`src/rtl/keypad_scanner.sv`:
```
// 4x4 matrix keypad scanner: column strobe, press/release debounce, hex key code.
// Define KEYPAD_SHIFT_ACC_EN to build the 8-digit shift accumulator behind data_out.

module keypad_scanner #(
    parameter int SCAN_DIV  = 100000,
    parameter int DEB_TICKS = 10
) (
    input  logic        clk,
    input  logic        rst_n,
    input  logic [3:0]  row_in,
    input  logic        clr,
    output logic [3:0]  col_out,
    output logic        key_valid,
    output logic [3:0]  key_code,
    output logic        key_held,
    output logic [31:0] data_out
);

    localparam int DIVW = (SCAN_DIV > 1) ? $clog2(SCAN_DIV) : 1;
    localparam int DEBW = (DEB_TICKS > 1) ? $clog2(DEB_TICKS) : 1;
    localparam logic [DIVW-1:0] DIV_LAST = DIVW'(SCAN_DIV - 1);
    localparam logic [DEBW-1:0] DEB_LAST = DEBW'(DEB_TICKS - 1);

    typedef enum logic [1:0] {SCAN, DEBOUNCE, PRESSED, RELEASE} state_t;

    state_t          state_q, state_d;
    logic [3:0]      row_meta_q, row_meta_d;
    logic [3:0]      row_sync_q, row_sync_d;
    logic [DIVW-1:0] div_cnt_q, div_cnt_d;
    logic [1:0]      col_idx_q, col_idx_d;
    logic [1:0]      row_idx_q, row_idx_d;
    logic [DEBW-1:0] deb_cnt_q, deb_cnt_d;
    logic [DEBW-1:0] deb_inc;
    logic            key_valid_q, key_valid_d;
    logic [3:0]      key_code_q, key_code_d;
    logic            tick, any_low, row_still_low, accept;
    logic [1:0]      low_row;
    logic [3:0]      new_code;

    always_comb begin
        row_meta_d    = row_in;
        row_sync_d    = row_meta_q;
        tick          = (div_cnt_q == DIV_LAST);
        div_cnt_d     = tick ? '0 : div_cnt_q + DIVW'(1);
        any_low       = (row_sync_q != 4'hF);
        row_still_low = ~row_sync_q[row_idx_q];
        deb_inc       = deb_cnt_q + DEBW'(1);
        // Lowest-index row wins when several rows are pulled low together
        if (!row_sync_q[0])      low_row = 2'd0;
        else if (!row_sync_q[1]) low_row = 2'd1;
        else if (!row_sync_q[2]) low_row = 2'd2;
        else                     low_row = 2'd3;
    end

    always_comb begin
        new_code = 4'h0;
        case ({row_idx_q, col_idx_q})
            4'd0:  new_code = 4'h1;
            4'd1:  new_code = 4'h2;
            4'd2:  new_code = 4'h3;
            4'd3:  new_code = 4'hA;
            4'd4:  new_code = 4'h4;
            4'd5:  new_code = 4'h5;
            4'd6:  new_code = 4'h6;
            4'd7:  new_code = 4'hB;
            4'd8:  new_code = 4'h7;
            4'd9:  new_code = 4'h8;
            4'd10: new_code = 4'h9;
            4'd11: new_code = 4'hC;
            4'd12: new_code = 4'hE;
            4'd13: new_code = 4'h0;
            4'd14: new_code = 4'hF;
            4'd15: new_code = 4'hD;
            default: new_code = 4'h0;
        endcase
        key_valid_d = accept;
        key_code_d  = accept ? new_code : key_code_q;
    end

    // The column index stays put outside SCAN, so it doubles as the latched column
    always_comb begin
        state_d   = state_q;
        col_idx_d = col_idx_q;
        row_idx_d = row_idx_q;
        deb_cnt_d = deb_cnt_q;
        accept    = 1'b0;
        if (tick) begin
            case (state_q)
                SCAN: begin
                    if (any_low) begin
                        row_idx_d = low_row;
                        deb_cnt_d = '0;
                        state_d   = DEBOUNCE;
                    end else begin
                        col_idx_d = col_idx_q + 2'd1;
                    end
                end
                DEBOUNCE: begin
                    if (row_still_low) begin
                        deb_cnt_d = deb_inc;
                        if (deb_inc == DEB_LAST) begin
                            state_d = PRESSED;
                            accept  = 1'b1;
                        end
                    end else begin
                        state_d   = SCAN;
                        col_idx_d = col_idx_q + 2'd1;
                    end
                end
                PRESSED: begin
                    if (!any_low) begin
                        deb_cnt_d = '0;
                        state_d   = RELEASE;
                    end
                end
                RELEASE: begin
                    if (!any_low) begin
                        deb_cnt_d = deb_inc;
                        if (deb_inc == DEB_LAST) begin
                            state_d   = SCAN;
                            col_idx_d = col_idx_q + 2'd1;
                        end
                    end else begin
                        deb_cnt_d = '0;
                    end
                end
                default: state_d = SCAN;
            endcase
        end
    end

    always_ff @(posedge clk or negedge rst_n) begin
        if (!rst_n) begin
            state_q     <= SCAN;
            row_meta_q  <= 4'hF;
            row_sync_q  <= 4'hF;
            div_cnt_q   <= '0;
            col_idx_q   <= 2'd0;
            row_idx_q   <= 2'd0;
            deb_cnt_q   <= '0;
            key_valid_q <= 1'b0;
            key_code_q  <= 4'h0;
        end else begin
            state_q     <= state_d;
            row_meta_q  <= row_meta_d;
            row_sync_q  <= row_sync_d;
            div_cnt_q   <= div_cnt_d;
            col_idx_q   <= col_idx_d;
            row_idx_q   <= row_idx_d;
            deb_cnt_q   <= deb_cnt_d;
            key_valid_q <= key_valid_d;
            key_code_q  <= key_code_d;
        end
    end

    always_comb begin
        col_out   = ~(4'b0001 << col_idx_q);
        key_held  = (state_q == PRESSED) || (state_q == RELEASE);
        key_valid = key_valid_q;
        key_code  = key_code_q;
    end

`ifdef KEYPAD_SHIFT_ACC_EN
    logic [31:0] acc_q, acc_d;

    // clr beats a simultaneous accept: the display is blanked, key_code still updates
    always_comb begin
        acc_d = acc_q;
        if (clr)         acc_d = '0;
        else if (accept) acc_d = {acc_q[27:0], new_code};
    end

    always_ff @(posedge clk or negedge rst_n) begin
        if (!rst_n) acc_q <= '0;
        else        acc_q <= acc_d;
    end

    assign data_out = acc_q;
`else
    logic clr_unused;

    assign clr_unused = clr;
    assign data_out   = {28'b0, key_code_q};
`endif

endmodule

```
`config.mk`:
```
export PLATFORM = ihp-sg13g2
export DESIGN_NAME = keypad_scanner
export DESIGN_NICKNAME = d
export VERILOG_FILES = /design/src/rtl/keypad_scanner.sv
export SDC_FILE = /design/constraint.sdc
export NUM_CORES = 1
export LEC_CHECK = 0
export CAP_MARGIN = 20
export CELL_PAD_IN_SITES_DETAIL_PLACEMENT = 1
export CELL_PAD_IN_SITES_GLOBAL_PLACEMENT = 1
export CORE_ASPECT_RATIO = 0.8
export CORE_UTILIZATION = 52
export DETAILED_ROUTE_END_ITERATION = 16
export DONT_BUFFER_PORTS = 1
export PLACE_DENSITY_LB_ADDON = 0.1
export SLEW_MARGIN = 40
export SYNTH_ARGS = -nofsm -noshare
export SYNTH_HDL_FRONTEND = slang
export SYNTH_SLANG_ARGS = --single-unit
```
`constraint.sdc`:
```
create_clock -name clk -period 3.5 [get_ports clk]
set_input_delay 0.525 -clock clk [delete_from_list [all_inputs] [get_ports clk]]
set_output_delay 0.525 -clock clk [all_outputs]
set_load 0.01 [all_outputs]
```
Word-level counts from Yosys, hierarchy flattened
Memory sizes are Yosys's and may differ from the RTL's. A register that Yosys moved wholly into a read port is not among the register bits.
Index checks and enable logic that the tools add are counted.
{"block": "word_totals", "out_inout_bits": 42, "register_bits": 36, "ram_bits": 0, "romBits": 64, "wordCells": 64, "n_memories": 1, "latchBits": 0, "input_bits": 7}
{"block": "classes", "order_cmp": 1, "shifts": 1, "addsub": 3, "div_mod_pow": 0, "n_eq_ne": 14, "reduce_logical": 8, "muxes": 27, "n_mul": 0, "bitwise": 1}
{"name": "(name not given)", "words": 16, "word_bits": 4, "read_ports": 1, "rd_clocked_by_memory_dff": 1, "write_ports": 0, "line": "57", "text": "case ({row_idx_q, col_idx_q})"}
{"cell": "$mux 2", "count": 12}
{"cell": "$add 17x1->17 const B", "count": 1}
{"cell": "$eq 17x17->1 const B", "count": 1}
{"cell": "$mux 17", "count": 1}
{"cell": "$mux 4", "count": 4}
{"cell": "$pmux 4 s4", "count": 1}
{"cell": "$ne 2x2->1 const B", "count": 7}
{"cell": "$reduce_and 6->1", "count": 2}
{"cell": "$pmux 2 s4", "count": 1}
{"cell": "$mux 1", "count": 6}
{"cell": "$pmux 2 s3", "count": 1}
{"cell": "$add 4x1->4 const B", "count": 1}
{"cell": "$eq 2x2->1 const B", "count": 2}
{"cell": "$eq 4x4->1 const B", "count": 1}
{"cell": "$ne 4x4->1 const B", "count": 1}
{"cell": "$not 4->4", "count": 1}
{"cell": "$reduce_and 4->1", "count": 1}
{"cell": "$shl 1x2->4 const A", "count": 1}
{"cell": "$lt 2x3->1 const B", "count": 1}
{"cell": "$ne 3x3->1 const B", "count": 1}
{"cell": "$reduce_and 3->1", "count": 1}
{"cell": "$reduce_bool 3->1", "count": 1}
{"cell": "$add 2x1->2 const B", "count": 1}
{"cell": "$bmux 1 s2", "count": 1}
{"cell": "4 further kinds", "count": 4}

Longest topological paths before layout
{"block": "logic_depth", "ltp_word": 6, "mapped_depth": 6, "mapped_depth_nobuf": 5}

Least setup slack after synthesis
No wires, ideal clock.
{"block": "synth_path", "path_kind": "reg2reg", "startpoint": "register div_cnt_q[1]", "endpoint": "register div_cnt_q[16]", "path_stages_with_launch": 6, "n_path_buf": 0, "t_arrival_ps": 1114, "setup_time_ps": 122, "slack_ps": 2265, "cell_sequence": "dfrbpq_1 > nand4_1 > nor4_2 > nand4_1 > nor2_2 > mux2_1"}
{"block": "synth_between", "elab_chain_len": 2, "word_cells_on_any_way": 3, "classes_between": "add/sub: 1; eq/ne: 1; mux: 1"}
{"element": "start, declared", "line": "29", "text": "logic [DIVW-1:0] div_cnt_q, div_cnt_d;"}
{"element": "start signal, assigned", "line": "147", "text": "div_cnt_q <= div_cnt_d;"}
{"element": "$add 17x1->17 / $eq 17x17->1 (equally long branches)", "line": "44, 43"}
{"element": "$mux 17 *", "line": "44", "text": "div_cnt_d = tick ? '0 : div_cnt_q + DIVW'(1);"}
{"element": "named net div_cnt_d[16]", "line": "29"}
The timed path passes the listed nets; every way through them passes the cells marked *.
A chain may end at the register's enable or synchronous reset.

Final worst setup path
{"block": "layout_path", "startpoint": "register div_cnt_q[0]", "endpoint": "register col_idx_q[1]"}
{"block": "layout_between", "elab_chain_len": 2}
{"element": "$eq 17x17->1", "line": "43", "text": "tick = (div_cnt_q == DIV_LAST);"}
{"element": "$reduce_and 6->1 (no line)"}
{"element": "end signal, assigned", "line": "148", "text": "col_idx_q <= col_idx_d;"}
{"element": "end, declared", "line": "30", "text": "logic [1:0] col_idx_q, col_idx_d;"}
Every way passes these cells.

==> run_results.csv <==
group,metric,value,unit
critical_path,path_class,"register to register",
synth,ys_top_cells_by_count,"dfrbpq_1, buf_1, inv_1",
synth,synth_cell_types,28,
synth,synth_area_per_cell,16.1,um^2
global_route,grt_pass1_wl,10100,um
placed_design,io_buffers,0,
synth,ys.flop_type,"dfrbpq_1",
global_route,grt_pass1_vias,1619,
synth,synth_top_area_frac,0.510,
routing,top_layer,"Metal4",
synth,synth.area.mux_share,0.0472,
status,outcome,"finished, final reports clean",
clock_network,root_buffer,"buf_4",
synth,yosys_register_bits,40,
clock_network,htree_levels,3,
synth,synth_seq_area_share,0.510,
sta,holdWs,0.196,ns
synth,synth.most_common_cell,"dfrbpq_1",
sta,rsz0062_at_grt,"no",
cells_and_area,area_growth,2.36,%
sta,slew_headroom,0.835,
synth,synth-simple-area-share,0.223,
critical_path,crit_arrival,1.59,ns
placed_design,routabilityCongestion,0.511,
critical_path,cp-start-kind,"register",
cells_and_area,final_area,0.00393,mm^2
sta,drv_slew,0,
critical_path,crit_fanout,6,
critical_path,reg2reg_slack,1.99,ns
routing,routed-via-count,1496,
sta,fin_worst_skew,0.00358,ns
clock_network,clock-sinks,40,
critical_path,setup.worst_path.end_class,"register",
die,die_y,112,um
synth,yosys.area.top_type,"dfrbpq_1",
sta,drv_fanout,0,
critical_path,critical_path.max_stage_delay,0.33,ns
synth,synth.area.top_cells,"dfrbpq_1, buf_1, xnor2_1",
routing,wl_metal2,3180,um
critical_path,r2r_end,"col_idx_q[1]",
die,die_x,131,um
synth,yosysWarnings,1,
global_route,grt_start_max_net_pins,41,
routing,drc,0,
clock_network,clock_latency,0.22,ns
die,taps,0,
critical_path,required,3.59,ns
flow_run,drv_cap,0,
routing,wl_metal3,2810,um
sta,hold_violations,0,
sta,fin_tns_setup,0,ns
synth,synthesis.area,0.00384,mm^2
die,initial_utilization,0.560,
global_route,grt.overflow.total,0,
routing,wl,6110,um
sta,worstMarginPinSlew,0.414,ns
min_path,hold_path.class,"register to register",
global_route,antenna_found_initial,0,
sta,setup_viol,0,
routing,first_pass_iters,4,
sta,fin_crit,1.51,ns
min_path,whs_endpoint,"row_sync_q[0]",
clock_network,cts_resized,0,
sta,fin_crit_sh,0.430,
cells_and_area,fillers,446,
synth,synth_comb_area_leader,"simple AND/OR/NAND/NOR gates",
clock_network,path_clk_slew,0.04,ns
sta,max_freq,0.664,GHz
pwr,ir_worst_vdd,2280,uV
routing,drtIter0Drc,89,
placed_design,placed_cell_area,0.00380,mm^2
pwr,leakagePower,176,nW
clock_network,cts_buffers,9,
critical_path,r2r-start,"div_cnt_q[0]",
clock_network,ctsHoldBuffers,0,
cells_and_area,nets,251,
die,io_pins,49,
synth,synthXorXnorAreaFrac,0.0642,
die,num_rows,19,
min_path,hold_path.startpoint,"row_meta_q[0]",
synth,synth_compound_area_frac,0.0524,
synth,synth_cells,238,
routing,avgViaCountPerCell,6.18,
routing,dr_wl_metal4,118,um
critical_path,slowest_stage,"nand4_1",
clock_network,post-cts-setup-buffer-count,0,
placed_design,dp_cells,233,
pwr,power.density,207,mW/mm^2
clock_network,cts_buffer_depth,2,
cells_and_area,layout.cells.non_filler,242,
critical_path,crit_chain,"nand4_1 -> nor2_1 -> nand4_1 -> nor3_1 -> xnor2_1",
critical_path,critical_path.most_common_cell,"nand4_1",
placed_design,hpwl,4610,um
cells_and_area,antenna_cells,0,
min_path,whs_path_depth,0,
clock_network,cts_tree,"done",
routing,ant_nets,0,
routing,post_drt_wl_per_cell,25.2,um
critical_path,ff2ff_path_depth,5,
global_route,grt_use_total,0.0623,
die,dieArea,0.0147,mm^2
die,core_area,0.00686,mm^2
cells_and_area,drive_above_1_share,0.0537,
## final cells by class
cell class,count,area [um^2],area share
tie,28,203,0.0517
timing repair buffer,5,36.3,0.00923
inverter,21,114,0.0291
clock buffer,9,131,0.0332
sequential,40,1960,0.498
multi-input combinational,139,1490,0.378
## flip-flops by register name, summed over array words and instances, names as in the netlist
| name | flops |
|---|---|
| col_idx_q | 2 |
| deb_cnt_q | 4 |
| div_cnt_q | 17 |
| key_code | 4 |
| key_valid | 1 |
| row_idx_q | 2 |
| row_meta_q | 4 |
| row_sync_q | 4 |
| state_q | 2 |
## critical path, delay by kind of cell, from the launching register on
family        cells  cell delay (ns)
xor+xnor          1             0.13
flops             1             0.24
simple gates      4             0.99
## through the flow
step / util / total power, W / setup WS, ns
after floorplan: - / 0.000638 / 2.26
after global placement: 0.554 / 0.000632 / 2.07
after detailed placement: 0.554 / 0.000633 / 2.01
after CTS: 0.573 / 0.000818 / 2.00
after global routing: 0.573 / 0.000838 / 1.81
final: 0.573 / 0.000815 / 1.99
## metal layers
metal | global-route usage | up-vias
Metal5 | 0 | -
Metal4 | 0 | 0
Metal3 | 0.0986 | 28
Metal2 | 0.159 | 689
Metal1 | - | 779
## cells in the final DEF, fill, tap and decap left out, drive strengths merged, types with 4 or more instances in the layout
master	Yosys	layout
nand2	20	20
buf	37	14
nor4	9	9
xnor2	13	13
dfrbpq	40	40
nor3	9	9
inv	21	21
nor2	18	18
mux2	10	10
a21oi	8	8
o21ai	6	6
xor2	4	4
and2	4	4
nand4	6	6
tielo	1	28
nand3	15	15
## how the worst max path moves through the flow
| stage | cells past startpoint | endpoint | from |
|---|---|---|---|
| floorplan | 5 | div_cnt_q[16] | div_cnt_q[1] |
| global placement | 5 | col_idx_q[1] | div_cnt_q[0] |
| detailed placement | 5 | div_cnt_q[16] | div_cnt_q[0] |
| CTS | 5 | col_idx_q[1] | div_cnt_q[0] |
| global route | 5 | col_idx_q[1] | div_cnt_q[0] |
| finish | 5 | col_idx_q[1] | div_cnt_q[0] |
## power breakdown
group | internal [W] | total, W | switching [W]
combinational | 0.00000182 | 0.0000115 | 0.00000964
clock | 0.0000940 | 0.000188 | 0.0000935
sequential | 0.000614 | 0.000616 | 0.00000175
total | 0.000710 | 0.000815 | 0.000105
## cells by family (layout without fill, tap and decap cells)
group | Yosys count | after routing
XOR/XNOR | 17 | 17
multiplexers | 10 | 10
AND/OR/NAND/NOR | 92 | 92
AO/OA/AOI/OAI | 20 | 20
other | 1 | 28
flip-flops | 40 | 40
buffers and inverters | 58 | 35
Note: power is estimated with default switching activity, not from simulation.
